**config.mk**
```make
export PLATFORM = asap7
export DESIGN_NAME = v6_pulse_gen
export DESIGN_NICKNAME = d
export VERILOG_FILES = /design/src/rtl/v6_pulse_gen.sv
export SDC_FILE = /design/constraint.sdc
export NUM_CORES = 1
export LEC_CHECK = 0
export BUFFER_PORTS_ARGS = -buffer_cell BUFx4_ASAP7_75t_R
export CAP_MARGIN = 20
export CORE_MARGIN = 1
export CORE_UTILIZATION = 46
export CORNER = BC
export DETAILED_ROUTE_END_ITERATION = 10
export HOLD_SLACK_MARGIN = 15.0
export PLACE_DENSITY = 0.65
export SKIP_LAST_GASP = 1
export SYNTH_ARGS = -nofsm -noshare
export SYNTH_HDL_FRONTEND = slang
export SYNTH_SLANG_ARGS = --single-unit
```
**constraint.sdc**
```tcl
# times in ps, capacitances in fF
create_clock -name clk -period 1140 [get_ports clk]
set_clock_uncertainty 15 [all_clocks]
set_input_delay 114 -clock clk [delete_from_list [all_inputs] [get_ports clk]]
set_output_delay 114 -clock clk [all_outputs]
set_load 2 [all_outputs]
```
**src/rtl/v6_pulse_gen.sv**
```systemverilog
// Synthetic ADC source: emits a baseline sample stream with shaped pulses (linear rise, exponential decay).
// Triggers come from an external strobe or a periodic timer; requests made while busy are counted as missed.
module v6_pulse_gen #(
    parameter int DATA_W      = 12,
    parameter int AMP_W       = 12,
    parameter int FRAC        = 6,
    parameter int RISE_SHIFT  = 2,
    parameter int DECAY_SHIFT = 4,
    parameter int BASELINE    = 100,
    parameter int HOLDOFF     = 64
) (
    input  logic              clk,
    input  logic              reset,
    input  logic              trig,
    input  logic [AMP_W-1:0]  amplitude,
    input  logic              auto_en,
    input  logic [15:0]       period,
    output logic [DATA_W-1:0] adc_data,
    output logic              pulse_start,
    output logic              busy,
    output logic [7:0]        missed_cnt
);

    localparam int ACC_W    = AMP_W + FRAC + 1;
    localparam int RISE_LEN = 1 << RISE_SHIFT;
    localparam int RC_W     = (RISE_SHIFT > 0) ? RISE_SHIFT : 1;
    localparam int HC_W     = (HOLDOFF > 1) ? $clog2(HOLDOFF) : 1;
    localparam int SUM_W    = ((ACC_W > 32) ? ACC_W : 32) + 1;

    localparam logic [DATA_W-1:0] DATA_MAX  = '1;
    localparam logic [SUM_W-1:0]  BASE_EXT  = SUM_W'(BASELINE);
    localparam logic [DATA_W-1:0] BASE_CLIP =
        (BASE_EXT > SUM_W'(DATA_MAX)) ? DATA_MAX : DATA_W'(BASELINE);

    typedef enum logic [1:0] {IDLE, RISE, DECAY, HOLD} state_t;

    function automatic logic [DATA_W-1:0] sat_sample(input logic [ACC_W-1:0] a);
        logic [SUM_W-1:0] sum;
        sum = SUM_W'(a >> FRAC) + BASE_EXT;
        if (sum > SUM_W'(DATA_MAX))
            return DATA_MAX;
        return sum[DATA_W-1:0];
    endfunction

    // Minimum decrement of one keeps the tail from stalling once acc>>DECAY_SHIFT reaches zero.
    function automatic logic [ACC_W-1:0] decay_step(input logic [ACC_W-1:0] a);
        logic [ACC_W-1:0] d;
        d = a >> DECAY_SHIFT;
        if (d == '0)
            d = ACC_W'(1);
        return a - d;
    endfunction

    state_t            state, state_d;
    logic [ACC_W-1:0]  acc, acc_d, step, step_d, acc_dec;
    logic [AMP_W-1:0]  amp_q, amp_d;
    logic [RC_W-1:0]   rcnt, rcnt_d;
    logic [HC_W-1:0]   hcnt, hcnt_d;
    logic [7:0]        miss_d;
    logic              start_d;
    logic [15:0]       acnt;
    logic              auto_exp;
    logic              req;

    assign auto_exp = auto_en && (period != 16'd0) && (acnt >= period - 16'd1);
    assign req      = trig | auto_exp;
    assign busy     = (state != IDLE);
    assign acc_dec  = decay_step(acc);

    always_ff @(posedge clk or negedge reset) begin
        if (!reset)
            acnt <= '0;
        else if (!auto_en || period == 16'd0 || auto_exp)
            acnt <= '0;
        else
            acnt <= acnt + 16'd1;
    end

    always_comb begin
        state_d = state;
        acc_d   = acc;
        step_d  = step;
        amp_d   = amp_q;
        rcnt_d  = rcnt;
        hcnt_d  = hcnt;
        start_d = 1'b0;
        miss_d  = missed_cnt;

        case (state)
            IDLE: begin
                acc_d = '0;
                if (req && amplitude != '0) begin
                    amp_d   = amplitude;
                    step_d  = (ACC_W'(amplitude) << FRAC) >> RISE_SHIFT;
                    start_d = 1'b1;
                    rcnt_d  = '0;
                    state_d = RISE;
                end
            end
            RISE: begin
                if (rcnt == RC_W'(RISE_LEN - 1)) begin
                    acc_d   = ACC_W'(amp_q) << FRAC;
                    state_d = DECAY;
                end else begin
                    acc_d  = acc + step;
                    rcnt_d = rcnt + RC_W'(1);
                end
            end
            DECAY: begin
                if (acc_dec < ACC_W'(1 << FRAC)) begin
                    acc_d   = '0;
                    hcnt_d  = '0;
                    state_d = HOLD;
                end else begin
                    acc_d = acc_dec;
                end
            end
            HOLD: begin
                if (hcnt == HC_W'(HOLDOFF - 1)) begin
                    hcnt_d  = '0;
                    state_d = IDLE;
                end else begin
                    hcnt_d = hcnt + HC_W'(1);
                end
            end
            default: state_d = IDLE;
        endcase

        if (req && state != IDLE && missed_cnt != 8'hFF)
            miss_d = missed_cnt + 8'd1;
    end

    // Sample register: adc_data tracks acc_d on the same edge, so no extra output latency.
    always_ff @(posedge clk or negedge reset) begin
        if (!reset) begin
            state       <= IDLE;
            acc         <= '0;
            step        <= '0;
            amp_q       <= '0;
            rcnt        <= '0;
            hcnt        <= '0;
            pulse_start <= 1'b0;
            missed_cnt  <= '0;
            adc_data    <= BASE_CLIP;
        end else begin
            state       <= state_d;
            acc         <= acc_d;
            step        <= step_d;
            amp_q       <= amp_d;
            rcnt        <= rcnt_d;
            hcnt        <= hcnt_d;
            pulse_start <= start_d;
            missed_cnt  <= miss_d;
            adc_data    <= sat_sample(acc_d);
        end
    end

endmodule
```
* Yosys cells after proc, flatten, opt, wreduce, memory -nomap -nowiden *
Index checks and enable logic that the tools add are counted.

storage, ports and cells
  flip-flop bits (word level) = 78
  latch bits = 0
  bits in writable memories = 0
  ROM bits = 0
  input bits = 32
  output and inout bits = 22
  memories = 0

cells by class
  $add $sub $neg = 8
  multiply operators = 0
  divide/modulo/power cells = 0
  $lt $le $gt $ge = 3
  equality and inequality tests = 11
  shift operators = 0
  multiplexer cells = 21
  bitwise operators = 1
  reduce and logical (&&, ||, !) cells = 21

operators with widths
  operator               count
  $pmux 19 s3            1
  $mux 19                2
  $mux 12                2
  $add 19x16->19         1
  $logic_not 19->1       1
  $lt 19x7->1 const B    1
  $sub 19x15->19         1
  $add 16x1->16 const B  1
  $ge 16x16->1           1
  $logic_not 16->1       1
  $mux 16                1
  $reduce_bool 16->1     1
  $sub 16x1->16 const B  1
  $mux 15                1
  $add 13x7->14 const B  1
  $gt 14x12->1 const B   1
  $mux 2                 6
  $mux 6                 2
  $pmux 6 s2             1
  $reduce_bool 12->1     1
  $ne 2x2->1 const B     5
  $add 8x1->8 const B    1
  $ne 8x8->1 const B     1
  $pmux 2 s4             1
  other kinds (17)       29

* Logic depth before layout (Yosys ltp) *
Gate-level depths: netlist of the first run.

  depth after elaboration = 10
  gate-level depth with buffers = 18
  depth with buffers taken out = 16

* Least setup slack after synthesis of the first run *
OpenSTA, ideal clock, no wires.

  kind = reg-to-reg
  from = register acc[4]
  to = register adc_data[10]
  library setup time = 14.7 ps
  data arrival time = 403.6 ps
  data required time = 1110.3 ps
  slack = 706.7 ps
  stages on the path, launching flop included = 19
  path buffers = 2
  path through = DFFASRHQNx1 BUFx2 AND4x1 AND4x1 AO21x1 NAND2x1 INVx1 FAx1 INVx1 MAJx2 AOI211x1 AND2x2 OR5x1 AOI22x1 AO211x2 AND3x4 AND4x1 BUFx3 AO211x2

between the ends
  cells in the longest elaborated chain, start to end = 10
  elaborated cells between the ends (all ways) = 12
  classes of those cells = add/sub (3); order compare (2); mux (6); reduce/logical (1)

ends and longest elaborated chain
  what                    line  text
  start, declared         55    logic [ACC_W-1:0] acc, acc_d, step, step_d, acc_dec;
  start signal, assigned  137   acc <= '0;
  start signal, assigned  147   acc <= acc_d;
  $logic_not 19->1        49    if (d == '0)
  $mux 15                 49
  $sub 19x15->19          51    return a - d;
  $lt 19x7->1             110   if (acc_dec < ACC_W'(1 << FRAC)) begin
  $mux 19                 110
  $pmux 19 s3 (*)         89    case (state)
  $add 13x7->14 (*)       39    sum = SUM_W'(a >> FRAC) + BASE_EXT;
  $gt 14x12->1            40    if (sum > SUM_W'(DATA_MAX))
  $mux 1                  40
  $mux 12 (*)             42    return sum[DATA_W-1:0];
  end signal, assigned    154   adc_data <= sat_sample(acc_d);
  end, declared           18    output logic [DATA_W-1:0] adc_data,

Every way passes the cells marked *; elsewhere a longest branch is shown, timed or not.
A chain may end at the register's enable or synchronous reset.

* Worst setup path after layout of the first run *
  from = register acc[9]
  to = register adc_data[10]

Same word-level chain as after synthesis.

==> results by group, run 1 <==
Timing
  – Hold Vio Cnt, Final: 0
  – Max Freq: 2010 MHz
  – Final period utilization: 0.437
  – Setup TNS: 0 ps
  – Final WS setup: 642 ps
  – Fin. max-slew vios: 0
  – Slew HR: 0.490
  – Period minus WS final: 498 ps
  – RSZ-0062 raised after global routing: false
  – Worst-Margin Slew: 163 ps
  – Final Setup Violations: 0

Detailed routing
  – Routed vias/inst: 7.55
  – Drt drc: 0
  – Pre-Repair DR Iteration Count: 4
  – Post-route antenna net violation count: 0
  – Initial drt markers: 192
  – Routed vias: 7432
  – Routed length per instance: 2.10 um
  – Routed WL: 2.07 mm

Finish
  – Final Core Density: 0.513
  – Antenna cells: 0
  – Synth-to-layout area growth: 9.93%
  – Final nets: 905
  – Cell area after layout: 113 sq um
  – Share of layout cells above drive strength 1: 0.354

Placed design
  – DP Wirelength: 1.54 mm
  – IO Port Bufs: 53
  – Gpl congestion: 0.574
  – Placed inst area: 112 sq um
  – Dpl ws: 633 ps

Floorplan
  – Core Box Area: 221 sq um
  – Initial Util: 0.466
  – Die area: 288 sq um
  – Vert. Die Dim: 17.0 um
  – Num rows: 55
  – Die Wd: 17.0 um
  – IO Pins: 54

Synthesis
  – Synthesized instance count: 772
  – XOR/XNOR Fraction of Synth Area: 0.113
  – Area share of and/or/nand/nor cells after synthesis: 0.235
  – Post-synthesis sequential element count: 78
  – Adder-Cell Fraction of Synth Area: 0.0283
  – Seq/Total Area, Yosys: 0.286
  – Ys flop type: DFFASRHQNx1
  – Netlist cell types: 44
  – Area fraction in compound gates after synthesis: 0.271
  – Mean Syn Cell Area: 0.134 sq um
  – Post-Synthesis Cell Area: 103 sq um
  – Yosys warns: 1
  – Largest family of logic cells by synthesized area: compound AO/OA/AOI/OAI gates
  – Async S/R FF share, synth: 1.00

Power and ir drop
  – Leak Pwr: 0.0631 uW
  – Peak VDD IR: 2820 uV
  – Power per cell area: 9800 nW/um^2

Global routing
  – First-pass GRT wire length: 3.29 mm
  – All-Layer GR Usage: 0.0891
  – Pin count of the biggest net entering global routing: 79
  – Global route total overflow: 0
  – Vias in the first global route: 6553

Worst setup path
  – Crit path launch type: flip-flop
  – Data arrival, critical path: 519 ps
  – Largest fanout on the critical path: 14
  – Setup CP Type: reg -> reg
  – CP most frequent cell: AND4x1
  – CP max stage cell: DFFASRHQNx1
  – CP cell instances: AND4x1 -> AND4x1 -> AO21x1 -> NAND2x1 -> INVx1 -> FAx1 -> INVx1 -> MAJx2 -> AOI211x1 -> OR3x1 -> AO21x1 -> AOI22x1 -> AO211x2 -> AND3x4 -> AND4x1 -> AO211x2
  – Setup crit end kind: flip-flop
  – Worst path max stage delay: 87 ps
  – Crit path required time: 1161 ps

Clocking
  – Max clock buf depth: 2
  – CTS tree: built
  – Reg clk slew, reported paths: 21 ps
  – Total CTS buffers: 9
  – CTS root buf: BUFx4
  – Worst skew pair latency: 50 ps
  – Post-cts gate resize count: 0
  – Clock sink count: 78
  – Setup bufs post-CTS: 0
  – CTS H-tree depth: 3
  – Cts hold-fix bufs: 0

Worst hold path
  – Worst Hold Class: reg -> reg

Outcome
  – Status: finished, final reports clean

Run
  – Max-Cap Viols: 0
## layer usage
layer,GRT usage,up-vias,wire [um]
M1,-,2822,-
M2,0.225,4209,869
M3,0.173,369,982
M4,0.0208,32,184
M5,0.0168,0,32
M6,0,0,0
M7,0,-,0
## power breakdown
part           switching [uW]  internal (uW)
logic                     366            427
registers                88.9            157
clock network            41.7           31.9
## Yosys cell counts, types with 2 or more instances
cell / count / area, sq um
OR3x1: 47 / 4.11
NOR2x1: 15 / 1.31
OA211x2: 16 / 1.87
AND4x1: 14 / 1.43
AND2x2: 40 / 3.50
OR4x1: 18 / 1.84
AND3x1: 31 / 2.71
FAx1: 4 / 0.816
AOI22x1: 2 / 0.292
AOI21x1: 17 / 1.98
INVx2: 3 / 0.175
XOR2x2: 27 / 4.33
AO221x1: 10 / 1.46
OA21x2: 43 / 4.39
AO22x1: 7 / 0.919
BUFx2: 30 / 2.19
XNOR2x2: 40 / 6.42
OAI21x1: 25 / 2.92
OAI22x1: 10 / 1.46
DFFASRHQNx1: 78 / 29.6
AO32x1: 9 / 1.05
OA31x2: 9 / 1.97
AO21x1: 49 / 4.29
NAND2x1: 54 / 4.72
NOR3x1: 5 / 0.802
MAJx2: 16 / 2.10
OA22x2: 2 / 0.292
XNOR2x1: 5 / 0.875
OA33x2: 2 / 0.292
AO31x2: 6 / 1.40
AOI211x1: 6 / 1.05
OR5x1: 4 / 0.467
INVx1: 71 / 3.11
OR2x2: 24 / 2.10
BUFx6f: 2 / 0.292
NAND3x1: 5 / 0.802
AO211x2: 8 / 1.87
BUFx3: 12 / 1.05
## final cells by class
cell class,instances,area [sq um]
Fill cell,1181,108
Multi-Input combinational cell,575,66.8
Sequential cell,78,29.6
Timing Repair Buffer,53,5.41
Tie cell,78,3.41
Inverter,74,3.28
Tap cell,110,3.21
Clock buffer,11,1.33
Clock inverter,5,0.467
## critical path, delay by kind of cell (launching register included)
| kind | cells | cell delay (ps) |
|---|---|---|
| buffers and inverters | 2 | 23 |
| adder cells (fa/ha/maj) | 2 | 41 |
| AO/OA/AOI/OAI | 6 | 144 |
| AND/OR/NAND/NOR | 6 | 171 |
| flip-flops | 1 | 87 |
## sequential cells by signal (all words and copies together), names as in the netlist, 2 cells and up
| register | count |
|---|---|
| adc_data | 12 |
| amp_q | 12 |
| acnt | 16 |
| missed_cnt | 8 |
| acc | 19 |
| state | 2 |
| hcnt | 6 |
| rcnt | 2 |
## final timing paths
| path | depth (start not counted) | startpoint | end | slack, ps |
|---|---|---|---|---|
| setup / recovery | 16 | acc[9]$_DFF_PN0_ | adc_data[10]$_DFF_PN0_ | 642 |
| hold / removal | 1 | hcnt[5]$_DFFE_PN0P_ | hcnt[5]$_DFFE_PN0P_ | 26 |
| setup reg to reg | 16 | acc[9]$_DFF_PN0_ | adc_data[10]$_DFF_PN0_ | 642 |
| hold reg to reg | 1 | hcnt[5]$_DFFE_PN0P_ | hcnt[5]$_DFFE_PN0P_ | 26 |
| max in group asynchronous | 1 | reset | adc_data[5]$_DFF_PN1_ | 975 |
| min in group asynchronous | 1 | reset | acc[3]$_DFFE_PN0P_ | 69 |
## kinds of logic (layout without fill, tap and decap cells)
| logic type | after synthesis | after routing |
|---|---|---|
| buffers and inverters | 118 | 143 |
| AO/OA/AOI/OAI | 224 | 224 |
| flip-flops | 78 | 78 |
| other | 1 | 78 |
| XOR/XNOR | 72 | 72 |
| AND/OR/NAND/NOR | 259 | 259 |
| adder cells (fa/ha/maj) | 20 | 20 |
## cell usage in the layout (no fill, tap or decap), types with 2 or more instances in the layout
cell and count:
AO21x1 49, OA31x2 9, OAI21x1 25, NOR3x1 5, OA211x2 16, AO32x1 9
AOI21x1 17, AOI22x1 2, OA21x2 43, BUFx4 62, OR4x1 18, AOI211x1 6
AND3x1 31, OAI22x1 10, AO31x2 6, OA33x2 2, FAx1 4, XNOR2x1 5
AND4x1 14, AND2x2 40, XOR2x2 27, OR5x1 4, OR3x1 47, XNOR2x2 40
TIEHIx1 78, OR2x2 24, NOR2x1 15, AO211x2 8, INVx5 3, NAND2x1 54
INVx1 71, NAND3x1 5, INVx2 3, MAJx2 16, AO22x1 7, OA22x2 2
DFFASRHQNx1 78, AO221x1 10
## per-stage QoR
stage / hold slack, ps / instances / power [uW]
2_1_floorplan: 23.6 / 849 / 963
3_3_place_gp: 25.3 / 968 / 1040
3_5_place_dp: 25.5 / 968 / 1040
4_1_cts: 25.7 / 984 / 1110
5_1_grt: 27.4 / 984 / 1150
6_report: 25.6 / 984 / 1110
Note: power is estimated with default switching activity, not from simulation.
==> run 2: changes to the inputs <==
- PLACE_DENSITY: 0.65 -> 0.68
- clock period: 1140 -> 430 ps (I/O delays scaled with it)
==> results by group, run 2 (synthesis results as in run 1) <==
Outcome
  – Status: finished, final reports clean

Run
  – Max-Cap Viols: 0

Finish
  – Number of flip-flops in the largest register: 19
  – Register with the most flip-flops: acc
  – Final nets: 968
  – Commonest non-fill, non-tap cells in the layout: DFFASRHQNx1, TIEHIx1, INVx1
  – Multi-input logic area: 66.8 sq um
  – Synth-to-layout area growth: 15.2%
  – Register area: 29.6 sq um
  – Antenna cells: 0
  – Fill cell count: 1169
  – Biggest regs: acc: 19 flops, acnt: 16 flops
  – Share of layout cells above drive strength 1: 0.398

Clocking
  – Reg clk slew, reported paths: 20 ps
  – Total CTS buffers: 9
  – CTS root buf: BUFx4
  – Worst skew pair latency: 50 ps
  – CTS tree: built
  – CTS H-tree depth: 3
  – Clock sink count: 78
  – Max clock buf depth: 2

Worst setup path
  – FF-to-FF Start: acc[8]$_DFF_PN0_
  – R2R setup slack: 5 ps
  – Bufs and invs on worst path: 3
  – Setup CP Type: reg -> reg
  – CP most frequent cell: AND4x1
  – Crit path required time: 452 ps
  – FF-to-FF End: adc_data[3]$_DFF_PN0_
  – Cells on worst reg2reg path: 17
  – Crit path launch type: flip-flop
  – Worst path max stage delay: 46 ps
  – Setup crit end kind: flip-flop
  – CP cell instances: AND4x1 -> AND4x1 -> AO21x1 -> NAND2x1 -> INVx1 -> FAx1 -> INVx1 -> MAJx2 -> AOI211x1 -> AND2x2 -> OR5x1 -> AOI22x1 -> AO211x2 -> AND3x4 -> AND4x1 -> BUFx3 -> OR3x1
  – CP max stage cell: DFFASRHQNx1
  – Data arrival, critical path: 447 ps
  – Largest fanout on the critical path: 8
  – CP delay by family, top: simple AND/OR/NAND/NOR gates

Timing
  – RSZ-0062 raised after global routing: true
  – Worst-Margin Slew: 182 ps
  – Fin. max-slew vios: 0
  – Max Freq: 2350 MHz
  – Worst hold slack: 18.5 ps
  – Slew HR: 0.432
  – Period minus WS final: 425 ps
  – Hold Vio Cnt, Final: 0
  – Setup TNS: 0 ps
  – Final period utilization: 0.989
  – Final Setup Violations: 0

Floorplan
  – Vert. Die Dim: 17.0 um
  – Core Box Area: 221 sq um
  – Initial Util: 0.466
  – Num rows: 55
  – Die area: 288 sq um
  – IO Pins: 54
  – Die Wd: 17.0 um

Global routing
  – Global route total overflow: 0
  – First-pass GRT wire length: 3.43 mm
  – All-Layer GR Usage: 0.0927
  – Pin count of the biggest net entering global routing: 79
  – Vias in the first global route: 6903

Power and ir drop
  – Leak Pwr: 0.0674 uW
  – Peak VDD IR: 8000 uV
  – Power per cell area: 26000 nW/um^2

Detailed routing
  – Routed WL: 2.18 mm
  – Routed vias/inst: 7.36
  – Drt drc: 0
  – Routed vias: 7701
  – Routed length per instance: 2.09 um
  – Post-route antenna net violation count: 0
  – Initial drt markers: 203
  – Pre-Repair DR Iteration Count: 4

Worst hold path
  – Hold path start: trig
  – WHS Endpoint: missed_cnt[6]$_DFFE_PN0P_
  – Worst Hold Class: in -> reg
  – Hold Crit Depth: 4

Placed design
  – DP Wirelength: 1.66 mm
  – Gpl congestion: 0.582
  – IO Port Bufs: 53
-- run 2: cell count changes in the layout (fill, tap and decap cells not counted), sizes merged --
| cell | before | now |
|---|---|---|
| BUF | 64 | 127 |
| CKINVDC | 0 | 1 |
| INV | 79 | 78 |
-- run 2: metal layers --
metal / up-vias / GRT usage / wire, um
M1: 2949 / - / -
M2: 4242 / 0.223 / 832
M3: 466 / 0.186 / 1070
M4: 44 / 0.0267 / 247
M5: 0 / 0.0165 / 32
M6: 0 / 0 / 0
M7: - / 0 / 0
-- run 2: worst max-delay path by stage --
stage	from	end	slack (ps)	cells after the start
floorplan	acc[4]$_DFFE_PN0P_	adc_data[10]$_DFF_PN0_	0.4	18
global route	acc[18]$_DFF_PN0_	adc_data[5]$_DFF_PN1_	-5	17
detailed placement	acc[18]$_DFF_PN0_	adc_data[1]$_DFF_PN0_	4	17
finish	acc[8]$_DFF_PN0_	adc_data[3]$_DFF_PN0_	5	17
global placement	acc[8]$_DFF_PN0_	adc_data[1]$_DFF_PN0_	6	17
CTS	acc[8]$_DFF_PN0_	adc_data[1]$_DFF_PN0_	1	17
-- run 2: stage by stage --
step	utilization	power (uW)	std cells	worst slack, ps	area [sq um]
5_1_grt	0.537	3200	1047	-5.49	119
4_1_cts	0.533	3030	1037	1.34	118
2_1_floorplan	-	2560	849	0.412	107
3_3_place_gp	0.515	2820	994	6.46	114
6_report	0.537	3090	1047	4.58	119
3_5_place_dp	0.515	2830	994	3.63	114
-- run 2: final cells by class --
type,count,share of cell area
Multi-Input combinational cell,575,0.562
Sequential cell,78,0.249
Timing Repair Buffer,116,0.0889
Tie cell,78,0.0287
Inverter,74,0.0276
Tap cell,110,0.0270
Clock buffer,11,0.0117
Clock inverter,5,0.00552
-- run 2: what timing repair did --
| item | in CTS | in global routing |
|---|---|---|
| setup endpoints to repair | 4 | 8 |
| gates resized for setup | 1 | 0 |
| hold buffers | 27 | 1 |
| pin swaps | 0 | 13 |
| setup buffers | 0 | 9 |
| cloned | 0 | 0 |
| endpoints found under the hold margin | 54 | 2 |
-- run 2: tightest hold or removal path: stages --
cell    delay (ps)
BUFx2           10
BUFx4           18
NOR2x1           8
OA22x2          17
-- run 2: power breakdown --
| group | switching, uW | total [uW] | internal, uW |
|---|---|---|---|
| Clock | 109 | 198 | 89.2 |
| Sequential | 113 | 528 | 416 |
| Combinational | 1140 | 2370 | 1230 |
==> run 3: changes to the inputs <==
- CTS_CLUSTER_SIZE: default -> 12
- MAX_ROUTING_LAYER: default -> M5
==> results by group, run 3 (synthesis results as in run 1) <==
Floorplan
  – Vert. Die Dim: 17.0 um
  – Die area: 288 sq um
  – Num rows: 55
  – Initial Util: 0.466
  – Core Box Area: 221 sq um
  – IO Pins: 54
  – Die Wd: 17.0 um

Finish
  – Final Core Density: 0.538
  – Biggest regs: acc: 19 flops, acnt: 16 flops
  – Register with the most flip-flops: acc
  – Share of layout cells above drive strength 1: 0.399
  – Number of flip-flops in the largest register: 19
  – Non-Filler Instances: 1049
  – Final nets: 970
  – Antenna cells: 0
  – Synth-to-layout area growth: 15.3%
  – Commonest non-fill, non-tap cells in the layout: DFFASRHQNx1, TIEHIx1, INVx1

Clocking
  – Clock sink count: 78
  – Total CTS buffers: 9
  – Max clock buf depth: 2
  – CTS H-tree depth: 3
  – CTS tree: built
  – Worst skew pair latency: 50 ps
  – CTS root buf: BUFx4
  – Reg clk slew, reported paths: 21 ps

Global routing
  – Vias in the first global route: 6762
  – All-Layer GR Usage: 0.121
  – Pin count of the biggest net entering global routing: 79
  – Global route total overflow: 0
  – First-pass GRT wire length: 3.42 mm

Placed design
  – Gpl congestion: 0.628
  – DP Wirelength: 1.67 mm
  – IO Port Bufs: 53
  – Inst Count DP: 994

Timing
  – Worst hold slack: 18.8 ps
  – Hold Vio Cnt, Final: 0
  – Final period utilization: 0.977
  – Slew HR: 0.404
  – Final Setup Violations: 0
  – RSZ-0062 raised after global routing: false
  – Setup TNS: 0 ps
  – Max Freq: 2380 MHz
  – Worst-Margin Slew: 191 ps
  – Period minus WS final: 420 ps
  – Fin. max-slew vios: 0

Worst hold path
  – Worst Hold Class: in -> reg

Detailed routing
  – Drt drc: 0
  – Routed vias/inst: 7.52
  – Post-route antenna net violation count: 0
  – Routed length per instance: 2.11 um
  – Routed WL: 2.22 mm
  – Routed vias: 7891
  – Pre-Repair DR Iteration Count: 4
  – Initial drt markers: 237

Worst setup path
  – Largest fanout on the critical path: 7
  – Setup CP Type: reg -> reg
  – Data arrival, critical path: 449 ps
  – Crit path required time: 459 ps
  – Setup crit end kind: flip-flop
  – Crit path launch type: flip-flop

Outcome
  – Status: finished, final reports clean

Power and ir drop
  – Leak Pwr: 0.0675 uW
  – Power per cell area: 26000 nW/um^2
  – Peak VDD IR: 7600 uV

Run
  – Max-Cap Viols: 0
==> run 3: routing by layer <==
layer  track usage  vias up  wire, um
M3           0.187      480      1110
M4          0.0199       44       237
M5          0.0157        0        29
M1               -     2953         -
M2           0.227     4414       843
M6               -        0         0
M7               -        -         0
==> run 3: stage by stage <==
step	total power, uW	cell area [sq um]	worst slack (ps)
floorplan	2560	107	0.412
global placement	2820	114	6.35
detailed placement	2830	114	2.63
CTS	3030	118	0.191
global route	3190	119	0.0472
finish	3100	119	9.90
==> run 3: layout make-up <==
type                    instances  area [sq um]
fillers                      1209           102
clock inverters                 5         0.671
multi-input cells             575          66.8
clock buffers                  11          1.33
inverters                      74          3.28
repair buffers                118          10.7
tie cells                      78          3.41
well taps                     110          3.21
flip-flops and latches         78          29.6
==> run 3: worst max-delay path: stages, from the launching register on <==
cell and delay, ps:
DFFASRHQNx1 45, AND4x1 24, AND4x1 28, AO21x1 20, NAND2x1 9, INVx1 11, FAx1 17, INVx1 12
MAJx2 22, BUFx3 14, AO211x2 19, AND4x1 23, OR4x1 15, AND4x1 23, AND4x1 24, AND5x2 39
OR2x2 34, OAI22x1 14
==> run 3: report_power, final <==
part	internal [uW]	switching, uW
Clock	84.6	110
Sequential	416	112
Combinational	1230	1150
Total	1730	1370
==> run 3: final timing paths <==
path	start	end	slack (ps)	cells after the start
max in group asynchronous	reset	adc_data[6]$_DFF_PN1_	311	3
min in group asynchronous	reset	acc[11]$_DFF_PN0_	22	3
worst max register to register	acc[9]$_DFF_PN0_	acc[2]$_DFFE_PN0P_	10	17
worst max-delay path	acc[9]$_DFF_PN0_	acc[2]$_DFFE_PN0P_	10	17
worst min-delay path	trig	missed_cnt[6]$_DFFE_PN0P_	19	4
worst min register to register	hcnt[2]$_DFFE_PN0P_	hcnt[2]$_DFFE_PN0P_	26	1
==> run 3: what timing repair did <==
action                                  4_1_cts  5_1_grt
setup buffers                                 0       11
gates resized for setup                       1        0
endpoints found under the setup margin        8        9
hold buffers                                 27        1
pin swaps                                     0        6
endpoints found under the hold margin        51        1
